`config.mk`:
```
export PLATFORM = ihp-sg13g2
export DESIGN_NAME = wm8731_adc_receiver
export DESIGN_NICKNAME = d
export VERILOG_FILES = /design/src/rtl/wm8731_adc_receiver.sv
export SDC_FILE = /design/constraint.sdc
export NUM_CORES = 1
export LEC_CHECK = 0
export BUFFER_PORTS_ARGS = -buffer_cell sg13g2_buf_2
export CAP_MARGIN = 20
export CORE_MARGIN = 20
export CORE_UTILIZATION = 30
export CTS_CLUSTER_SIZE = 7
export DETAILED_ROUTE_END_ITERATION = 16
export HOLD_SLACK_MARGIN = 0.02
export SYNTH_ARGS = -nofsm -noshare
export SYNTH_HDL_FRONTEND = slang
export SYNTH_SLANG_ARGS = --single-unit
```
`constraint.sdc`:
```
create_clock -name clk -period 1.4 [get_ports clk]
set_input_delay 0.14 -clock clk [delete_from_list [all_inputs] [get_ports clk]]
set_output_delay 0.14 -clock clk [all_outputs]
set_load 0.01 [all_outputs]
```
`src/rtl/wm8731_adc_receiver.sv`:
```
// WM8731 ADC capture path: I2S master clocks (BCLK/ADCLRC), 16-bit L/R deserialiser, valid/ready output.
// Optional WM8731_ADC_MONO_EN adds mono_dat = (L+R)>>>1, loaded together with the pair.
`timescale 1ns/1ps
module wm8731_adc_receiver #(
  parameter int BCLK_DIV    = 4,
  parameter int SLOT_BITS   = 32,
  parameter int SAMPLE_BITS = 16
) (
  input  logic                   clk,
  input  logic                   reset_n,
  input  logic                   enable,
  input  logic                   adc_dat,
  output logic                   bclk,
  output logic                   adc_lr_ck,
  output logic [SAMPLE_BITS-1:0] left_dat,
  output logic [SAMPLE_BITS-1:0] right_dat,
  output logic                   sample_valid,
  input  logic                   sample_ready,
  output logic                   overrun
`ifdef WM8731_ADC_MONO_EN
  ,
  output logic [SAMPLE_BITS-1:0] mono_dat
`endif
);

  localparam int DIV_W = $clog2(BCLK_DIV);
  localparam int BIT_W = $clog2(2 * SLOT_BITS);

  logic                   dat_s1_q, dat_s1_d;
  logic                   dat_s2_q, dat_s2_d;
  logic [DIV_W-1:0]       div_cnt_q, div_cnt_d;
  logic                   bclk_q, bclk_d;
  logic [BIT_W-1:0]       bit_cnt_q, bit_cnt_d;
  logic                   lr_q, lr_d;
  logic [SAMPLE_BITS-1:0] shl_q, shl_d;
  logic [SAMPLE_BITS-1:0] shr_q, shr_d;
  logic                   done_q, done_d;
  logic [SAMPLE_BITS-1:0] left_q, left_d;
  logic [SAMPLE_BITS-1:0] right_q, right_d;
  logic                   valid_q, valid_d;
  logic                   ovr_q, ovr_d;

  logic                   wrap;
  logic                   rise;
  logic                   fall;
  logic                   in_right;
  logic [BIT_W-1:0]       slot_k;
  logic                   capture;

  always_comb begin
    dat_s1_d  = adc_dat;
    dat_s2_d  = dat_s1_q;
    div_cnt_d = div_cnt_q;
    bclk_d    = bclk_q;
    bit_cnt_d = bit_cnt_q;
    lr_d      = lr_q;
    shl_d     = shl_q;
    shr_d     = shr_q;
    done_d    = 1'b0;
    left_d    = left_q;
    right_d   = right_q;
    valid_d   = valid_q;
    ovr_d     = ovr_q;

    wrap     = (div_cnt_q == DIV_W'(BCLK_DIV - 1));
    rise     = wrap & ~bclk_q;
    fall     = wrap & bclk_q;
    in_right = (bit_cnt_q >= BIT_W'(SLOT_BITS));
    slot_k   = in_right ? (bit_cnt_q - BIT_W'(SLOT_BITS)) : bit_cnt_q;
    capture  = rise && (slot_k >= BIT_W'(1)) && (slot_k <= BIT_W'(SAMPLE_BITS));

    if (enable) begin
      div_cnt_d = wrap ? '0 : div_cnt_q + DIV_W'(1);
      if (wrap) bclk_d = ~bclk_q;
      if (fall) begin
        bit_cnt_d = (bit_cnt_q == BIT_W'(2 * SLOT_BITS - 1)) ? '0 : bit_cnt_q + BIT_W'(1);
        lr_d      = (bit_cnt_d >= BIT_W'(SLOT_BITS));
      end
      // MSB arrives at slot bit 1 (one BCLK after ADCLRC edge, I2S alignment)
      if (capture) begin
        if (in_right) shr_d = {shr_q[SAMPLE_BITS-2:0], dat_s2_q};
        else          shl_d = {shl_q[SAMPLE_BITS-2:0], dat_s2_q};
      end
      done_d = rise && in_right && (slot_k == BIT_W'(SAMPLE_BITS));
    end else begin
      div_cnt_d = '0;
      bclk_d    = 1'b0;
      bit_cnt_d = '0;
      lr_d      = 1'b0;
      shl_d     = '0;
      shr_d     = '0;
      ovr_d     = 1'b0;
    end

    // Output pair register: a fresh pair always wins over an acceptance in the same cycle
    if (done_q) begin
      left_d  = shl_q;
      right_d = shr_q;
      valid_d = 1'b1;
      if (valid_q && !sample_ready && enable) ovr_d = 1'b1;
    end else if (valid_q && sample_ready) begin
      valid_d = 1'b0;
    end
  end

  always_ff @(posedge clk or negedge reset_n) begin
    if (!reset_n) begin
      dat_s1_q  <= 1'b0;
      dat_s2_q  <= 1'b0;
      div_cnt_q <= '0;
      bclk_q    <= 1'b0;
      bit_cnt_q <= '0;
      lr_q      <= 1'b0;
      shl_q     <= '0;
      shr_q     <= '0;
      done_q    <= 1'b0;
      left_q    <= '0;
      right_q   <= '0;
      valid_q   <= 1'b0;
      ovr_q     <= 1'b0;
    end else begin
      dat_s1_q  <= dat_s1_d;
      dat_s2_q  <= dat_s2_d;
      div_cnt_q <= div_cnt_d;
      bclk_q    <= bclk_d;
      bit_cnt_q <= bit_cnt_d;
      lr_q      <= lr_d;
      shl_q     <= shl_d;
      shr_q     <= shr_d;
      done_q    <= done_d;
      left_q    <= left_d;
      right_q   <= right_d;
      valid_q   <= valid_d;
      ovr_q     <= ovr_d;
    end
  end

  assign bclk         = bclk_q;
  assign adc_lr_ck    = lr_q;
  assign left_dat     = left_q;
  assign right_dat    = right_q;
  assign sample_valid = valid_q;
  assign overrun      = ovr_q;

`ifdef WM8731_ADC_MONO_EN
  logic [SAMPLE_BITS:0]   mono_sum;
  logic [SAMPLE_BITS-1:0] mono_q, mono_d;

  // One extra bit keeps the sign of the sum before the arithmetic halving
  always_comb begin
    mono_sum = {shl_q[SAMPLE_BITS-1], shl_q} + {shr_q[SAMPLE_BITS-1], shr_q};
    mono_d   = mono_q;
    if (done_q) mono_d = SAMPLE_BITS'(mono_sum >> 1);
  end

  always_ff @(posedge clk or negedge reset_n) begin
    if (!reset_n) mono_q <= '0;
    else          mono_q <= mono_d;
  end

  assign mono_dat = mono_q;
`endif

endmodule
```
# Yosys cells after proc, flatten, opt, wreduce, memory -nomap -nowiden

Index checks and enable logic that the tools add are counted.

Register bits after elaboration: 79
Output and inout port bits: 36
Logic and storage cells: 64
Input port bits: 5

$lt $le $gt $ge: 4
Bitwise logic cells: 3
Reductions and logical operators: 11
Add/subtract/negate cells: 3
Mux-type cells: 22
Equal/unequal tests: 8

Operator list:

| kind                                                              | count |
|---|---|
| 2-to-1 mux 16 bit                                                 | 6 |
| 2-to-1 mux 6 bit                                                  | 4 |
| greater-or-equal comparator 6 bit, second input constant          | 2 |
| 2-to-1 mux 1 bit                                                  | 10 |
| inequality test 2 x 1 -> 1 bit, second input constant             | 4 |
| logical AND 1 bit                                                 | 7 |
| adder 6 x 1 -> 6 bit, second input constant                       | 1 |
| == test 6 x 5 -> 1 bit, second input constant                     | 1 |
| == test 6 bit, second input constant                              | 1 |
| greater-or-equal comparator 6 x 1 -> 1 bit, second input constant | 1 |
| <= comparator 6 x 5 -> 1 bit, second input constant               | 1 |
| subtractor 6 bit, second input constant                           | 1 |
| 2-to-1 mux 2 bit                                                  | 2 |
| AND reduction 2 bit                                               | 2 |
| adder 2 x 1 -> 2 bit, second input constant                       | 1 |
| bitwise AND 1 bit                                                 | 2 |
| == test 2 bit, second input constant                              | 1 |
| inequality test 2 bit, second input constant                      | 1 |
| nonzero test 2 bit                                                | 1 |
| zero test 1 bit                                                   | 1 |
| NOT 1 bit                                                         | 1 |

# Logic depth before layout (Yosys ltp)

Gate-level depths: netlist of run 1.

Word-level depth: 7
Gate-level depth with buffers: 6
Mapped depth without buffers: 4

# Least setup slack after synthesis of run 1

No wires, ideal clock.

Path kind: flip-flop to flip-flop
Start: reg bit_cnt_q[1]
End: reg shr_q[15]
Stages on the path, launching flop included: 6
Buffers on the path: 1
Path slack: 294 ps
Data arrival time: 980 ps
Setup time: 126 ps
Required time: 1,274 ps
Clock period less this slack: 1,106 ps
Path through: dfrbpq_1 > nor4_2 > xnor2_1 > buf_8 > nand3_1 > a21oi_1

Cells in the longest elaborated chain, start to end: 7
Elaborated cells between the ends (all ways): 10
Classes of those cells: 1 x add/sub; 3 x order compare; 2 x eq/ne; 1 x mux; 3 x reduce/logical

RTL lines:

| what                                                                         | line   | RTL |
|---|---|---|
| start, declared                                                              | 33     | `logic [BIT_W-1:0] bit_cnt_q, bit_cnt_d;` |
| start signal, assigned                                                       | 126    | `bit_cnt_q <= bit_cnt_d;` |
| subtractor 6 bit / greater-or-equal comparator 6 bit (equally long branches) | 69, 68 |  |
| 2-to-1 mux 6 bit                                                             | 69     | `slot_k = in_right ? (bit_cnt_q - BIT_W'(SLOT_BITS)) : bit_cnt_q;` |
| greater-or-equal comparator 6 x 1 -> 1 bit                                   | 70     | `capture = rise && (slot_k >= BIT_W'(1)) && (slot_k <= BIT_W'(SAMPLE_BITS));` |
| logical AND 1 bit (2 in series)                                              | 70     |  |
| inequality test 2 x 1 -> 1 bit (no line)                                     | --     |  |
| AND reduction 2 bit (no line) (*)                                            | --     |  |
| end signal, assigned                                                         | 129    | `shr_q <= shr_d;` |
| end, declared                                                                | 36     | `logic [SAMPLE_BITS-1:0] shr_q, shr_d;` |

Every way passes the cells marked *; elsewhere a longest branch is shown, timed or not.
A chain may end at the register's enable or synchronous reset.

# Final worst setup path of run 1

Start: reg bit_cnt_q[1]
End: reg shr_q[10]

The elaborated chain is that of the path after synthesis.

==> results.txt, run 1 <==
The run finished, with violations left. The checks that failed: max-fanout violations. For the worst-skew pair, the clock arrives at the later sink with an insertion delay of 290 ps. The width of the die is 180.2 um. The post-place setup slack is 91.16 ps. The design area came out at 7183 sq um.

After layout, the minimum clock period comes to 1259 ps. The largest stage delay on the critical path is 220 ps. The area growth from synthesis to layout is 21.89%. The mux cell area share after synthesis came out at 9.852%.

Across the run, the number of max-cap violations was 0. After detailed routing, the number of remaining DRC violations is 0. The clock tree from TritonCTS is done. By startpoint and endpoint, the worst setup path is classified as reg2reg.

The number of max-fanout violations in the final report is 1. The pin count of the biggest net entering global routing is 17. The final-layout worst hold slack came out at 30.15 ps. The worst setup path is launched from a flip-flop. Dividing total power by cell area gives a power density of 768.0 nW/um^2. The final layout contains routed wiring with a total length of 9653 um. Synthesis produced a netlist with a net count of 271. The total routing resource utilization after global routing came out at 4.215%. The global-route wire length before repair is 15460 um. The number of pins with negative max-slew slack in the final report is 0. The simple-gate share of the synthesized area is 9.267%. The post-synthesis share of cell area spent on xor and xnor gates is 2.463%. The pin slew with the least headroom to its limit came out at 219.1 ps. Counting every sink on the clock net gives 78.

The placer congestion estimate is 0.4854. The number of diodes is 0. The total overflow left after global routing is 0. Measured along the y axis, the die boundary spans 180.2 um.

At the worst endpoint, the arrival time is 1410 ps. The initial antenna violation count came out at 0. Total power for the finished layout comes to 5.516 mW. The half-perimeter wire length of the detailed placement result came out at 7201 um. The fraction of layout instances using a drive strength above 1 came out at 18.86%. The most common cell after layout, fill and taps aside is dfrbpq_1. The via count of the first global-routing pass came to 2377. The maximum clock insertion buffer count is 2.

For this configuration, the core starts out at a cell density of 31.00%. The final worst setup slack came out at 141.1 ps. The tightest min-delay check is of the in2reg type. The share of the cycle needed by the critical path after routing is 89.92%. The compound-cell area share of the yosys netlist is 10.01%. The area of the core came out at 19010 sq um.

The register bit total from synthesis came out at 78. Synthesis handed over a netlist of 266 instances. In this design, the largest share of critical-path delay is due to buffers and inverters. The count of pins on the block boundary is 41. The final net count came out at 355. Leaving out fill and tap cells, the most frequent cells in the layout are 78 x dfrbpq_1, 45 x buf_2, 38 x buf_1.

In this run the worst path has a maximum fanout of 8. The number of buffer and inverter stages on the critical path is 2. In this run the clock root is driven by a buf_8. By area, the combinational part of the netlist is dominated by compound AO/OA/AOI/OAI gates. The worst setup path is captured at a flip-flop. The overall die area is 32460 sq um. The detailed router placed 2214 vias in this run. The number of resized instances in the post-cts repair step is 0. For this run, the top clock speed supported by timing is 0.7944 GHz. The count of endpoints failing setup in the final report came out at 0.

The data required time at the worst endpoint came out at 1560 ps. The sequential-to-total area share from yosys stat came out at 64.84%. The setup total negative slack is 0 ps. The largest voltage drop on the vdd net came out at 12190 uV.

The slowest stage of the critical path belongs to the cell nor4_2. Synthesis instantiated 19 different standard cells from the library. Summed over all cells, the static leakage comes to 784.6 nW. For this run, the number of Yosys warnings is 1. The total of buffers placed on input and output ports came out at 40.

The average wire per cell in the routed design is 27.58 um. Setup repair after global routing left no endpoint under its margin. The maximum level of the CTS H-tree came out at 4. The count of endpoints failing hold in the final timing report came out at 0. The tap cell instance count is 0. The first TritonRoute pass finished after 4 iterations.

The detail-routed via count per cell is 6.326. The number of rows created at floorplan came out at 36. The placed standard-cell area came out at 6399 sq um. The clock arrives with 7.750 ps of skew. The count of antenna-violating nets left after detailed routing came out at 0. After clock tree synthesis, the clock-pin slew on the worst setup and hold paths is 30 ps. The mapped cell area is 5893 sq um. The TritonCTS buffer count came out at 17. The initial DRC count is 79. The relative slew slack is 91.26%. The average instance in the mapped netlist occupies 22.15 sq um. Walking the worst path, the cells encountered are nor4_2 -> xor2_1 -> buf_2 -> buf_1 -> o21ai_1 -> a21oi_1.
[per-stage QoR]
| step | cells | util [%] |
|---|---|---|
| 6_report | 350 | 37.79 |
| 5_1_grt | 350 | 37.79 |
| 4_1_cts | 349 | 37.75 |
| 3_5_place_dp | 329 | 33.67 |
| 3_3_place_gp | 329 | 33.67 |
| 2_1_floorplan | 266 | - |
[final timing paths]
path                                     startpoint                      end  slack, ps  cells past startpoint
setup / recovery           bit_cnt_q[1]$_DFFE_PN0P_    shr_q[10]$_DFFE_PN0P_        140                      6
hold / removal                               enable         done_q$_DFF_PN0_         30                      2
setup reg to reg           bit_cnt_q[1]$_DFFE_PN0P_    shr_q[10]$_DFFE_PN0P_        140                      6
hold reg to reg                  dat_s1_q$_DFF_PN0_       dat_s2_q$_DFF_PN0_        200                      0
min in group asynchronous                   reset_n     shr_q[5]$_DFFE_PN0P_         80                      1
max in group asynchronous                   reset_n  left_dat[3]$_DFFE_PN0P_        860                      3
[Yosys cell counts, drive strengths merged]
| master | n | share of area, % |
|---|---|---|
| a21oi | 33 | 5.1 |
| and2 | 1 | 0.15 |
| and4 | 2 | 0.49 |
| buf | 20 | 3.3 |
| dfrbpq | 78 | 65 |
| inv | 3 | 0.28 |
| mux2 | 32 | 9.9 |
| nand2 | 3 | 0.37 |
| nand3 | 34 | 5.2 |
| nand4 | 3 | 0.55 |
| nor2 | 10 | 1.2 |
| nor2b | 1 | 0.15 |
| nor3 | 2 | 0.55 |
| nor4 | 1 | 0.37 |
| o21ai | 32 | 4.9 |
| or2 | 1 | 0.15 |
| xnor2 | 5 | 1.2 |
| xor2 | 5 | 1.2 |
[final cells by class]
| type | instances | area [sq um] |
|---|---|---|
| fillers | 1169 | 11820 |
| flip-flops and latches | 78 | 3821 |
| multi-input cells | 165 | 1862 |
| clock buffers | 17 | 749.3 |
| repair buffers | 85 | 723.9 |
| inverters | 3 | 16.33 |
| clock inverters | 2 | 10.89 |
[power breakdown]
part           internal [mW]  switching (mW)  total [mW]
logic                 0.0222          0.0586      0.0808
clock network           1.71           0.691        2.40
registers               3.03         0.00801        3.03
[kinds of logic after synthesis]
kind of cell,after synthesis
AOI/OAI and AO/OA,65
muxes,32
xor gates and xnor gates,10
DFF,78
and+or+nand+nor,58
buffers and inverters,23
[timing repair]
action                                  in CTS  in global routing
endpoints found under the hold margin        1                  0
hold buffers                                 1                  0
setup buffers                                0                  1
endpoints found under the setup margin       0                  4
[routing by layer]
layer   track usage, %  wire (um)  vias to the layer above
Metal1               -          -                     1179
Metal4               0         71                        0
Metal5               0          0                        -
Metal2           10.75       5316                     1013
Metal3           6.586       4265                       22
[flip-flops by register name (all words and copies together), names as in the netlist]
name and flops:
shl_q 16, shr_q 16, left_dat 16, done_q 1, dat_s2_q 1, dat_s1_q 1
overrun 1, div_cnt_q 2, right_dat 16, bit_cnt_q 6, bclk 1, sample_valid 1
Note: power is estimated with default switching activity, not from simulation.
==> run 2: changes to the inputs <==
GPL_TIMING_DRIVEN = 0   (was default)
==> run 2 against run 1 <==
The run still ends with max-fanout violations unresolved. Sequential share of layout area is 1.9 points lower. First-iteration DRC count is 8.9% higher. Highest routed layer unchanged. Final cell count increased by 5.7%. Register-to-register slack worse by 30 ps. Non-clock buffer count grew 20. Routed wire length is 7.5% higher. Die area stayed put. Count of clock-buffer cells in the layout unchanged. Via count up 6.1%.
==> results.txt, run 2 (synthesis results as in run 1) <==
The starting density of the core was 31.00% (unchanged). The class of the tightest hold or removal check is in2async. The TritonCTS buffer count was 17 (unchanged).

The maximum clock frequency came out at 0.7757 GHz (-2.3%). The pin slew with the least headroom to its limit is 249.6 ps (+30.51 ps). The design area was 7444 sq um (+3.6%). The relative slew slack came to 90.05% (-1.2 points). The total of buffers placed on input and output ports is 40 (unchanged). The clock tree from TritonCTS is done. The final worst setup slack came out at 110.9 ps (-30.24 ps). The fraction of layout instances using a drive strength above 1 came out at 19.73% (+0.87 points). The total routing resource utilization after global routing was 4.347% (+0.13 points). The critical path launch point is bit_cnt_q[0]$_DFFE_PN0P_. The pin count of the biggest net entering global routing is 17 (unchanged). The setup total negative slack came out at 0 ps (unchanged). The placer congestion estimate is 0.4897 (+0.89%). The remaining global-route overflow is 0 (unchanged). The via count of the first global-routing pass came out at 2435 (+2.4%). The utilization after layout is 39.17% (+1.4 points). The placed standard-cell area came to 6474 sq um (+1.2%).

Clock tree synthesis selected as its root buffer the cell buf_8. The overall die area is 32460 sq um (unchanged). The cell count after placement came to 336 (+2.1%).

The signed area change from the synthesized netlist to the final layout came out at 26.32%. The total power per unit cell area is 742.4 nW/um^2 (-3.3%). The final-layout worst hold slack is 177.9 ps (+147.7 ps). The final net count is 375 (+5.6%).

The total area of multi-input combinational cells was 1865 sq um (+0.19%). The count of antenna-violating nets left after detailed routing was 0 (unchanged). The global-route wire length before repair came out at 16010 um (+3.5%).

The tap cell instance count is 0 (unchanged). The number of pins with negative max-slew slack in the final report came to 0 (unchanged). The share of the cycle needed by the critical path after routing came out at 92.08% (+2.2 points). The sum of routed wire length over all layers is 10380 um (+7.5%). The layout filler cell count came out at 1138 (-2.7%). The data required time at the worst endpoint is 1560 ps (about the same).

The arrival time of the worst setup path was 1450 ps (+40 ps). The maximum clock insertion buffer count is 2 (unchanged). The post-place setup slack came to -80.32 ps (-171.5 ps). The average wire per cell in the routed design is 28.04 um (+1.7%). The length of the first detailed-routing pass in iterations is 4 (unchanged). The most common cell after layout, fill and taps aside is dfrbpq_1. The area of the core came out at 19010 sq um (unchanged). The critical path startpoint category is a flip-flop.

The count of pins on the block boundary came to 41 (unchanged). The number of max-fanout violations in the final report was 1 (unchanged). The clock transition at the register clock pins on the worst setup and hold paths after CTS came out at 30 ps (about the same). The count of endpoints failing setup in the final report is 0 (unchanged). The count of clock tree sinks is 78 (unchanged). The critical path is of the reg2reg type. The run finished, with violations left. The final total power is 5.527 mW (+0.19%). The initial antenna violation count came out at 0 (unchanged). The DRC violations left is 0 (unchanged). The startpoint of the worst register-to-register path is bit_cnt_q[0]$_DFFE_PN0P_. The total of max-cap violations came out at 0 (unchanged).

The count of non-filler cells in the finished layout is 370 (+5.7%). The largest voltage drop on the vdd net is 6641 uV (-46%). The width of the die is 180.2 um (unchanged). The count of endpoints failing hold in the final timing report came to 0 (unchanged). The maximum level of the CTS H-tree is 4 (unchanged). The number of diodes is 0 (unchanged). The later-pin clock latency in the skew report is 300 ps (about the same). The time the worst path needs with I/O delays and setup is 1289 ps (+30.24 ps). The detail-routed via count per cell was 6.349 (+0.36%). The maximum fanout count along the critical path is 8 (unchanged). The sequential standard cell area came to 3821 sq um (unchanged). The setup slack of the most critical reg-to-reg path came out at 110 ps (-30 ps).

The static leakage came to 776.7 nW (-1.0%). The number of rows created at floorplan is 36 (unchanged). The initial DRC count is 86 (+8.9%). Leaving out fill and tap cells, the most frequent cells in the layout are 78 x dfrbpq_1, 50 x buf_1, 44 x buf_2.

The checks that failed: max-fanout violations. The half-perimeter wire length of the detailed placement result is 7598 um (+5.5%). The total via count in the routed design came out at 2349 (+6.1%). The worst setup path is captured at a flip-flop.

The largest clock skew in the final design is 19.75 ps (+12.00 ps). The die extent in y is 180.2 um (unchanged).
-- run 2: final cells by class --
class | instances | share of cell area [%]
inverters | 3 | 0.2194
flip-flops and latches | 78 | 51.33
repair buffers | 85 | 10.58
plain buffers | 20 | 2.608
clock buffers | 17 | 10.07
clock inverters | 2 | 0.1462
multi-input cells | 165 | 25.05
-- run 2: critical path: stages (launching register included) --
cell,delay (ps)
dfrbpq_1,200
nor4_2,150
buf_2,130
xnor2_1,120
buf_8,120
buf_8,70
buf_1,160
nand3_1,130
a21oi_1,80
-- run 2: routing by layer --
layer   wire, um  vias up  GRT usage, %
Metal3      4504       25         6.838
Metal1         -     1220             -
Metal5         0        -             0
Metal4        59        0             0
Metal2      5812     1104         11.03
-- run 2: final timing paths --
check                      cells after the start                        to
max in group asynchronous                      4  bit_cnt_q[3]$_DFFE_PN0P_
hold / removal                                 2     shl_q[12]$_DFFE_PN0P_
hold reg to reg                                0        dat_s2_q$_DFF_PN0_
setup / recovery                               8      shl_q[7]$_DFFE_PN0P_
min in group clk                               0        dat_s2_q$_DFF_PN0_
setup reg to reg                               8      shl_q[7]$_DFFE_PN0P_
-- run 2: power by group --
part / switching, mW / internal (mW)
Clock: 0.688 / 1.71
Sequential: 0.00936 / 3.03
Combinational: 0.0636 / 0.0293
-- run 2: what timing repair did --
item                       CTS  global route
hold endpoints to repair     2             1
setup endpoints to repair   24            28
cloned                       0             0
hold buffers                 2             1
setup buffers                3             9
pin swaps                    2             4
gates resized for setup      0            10
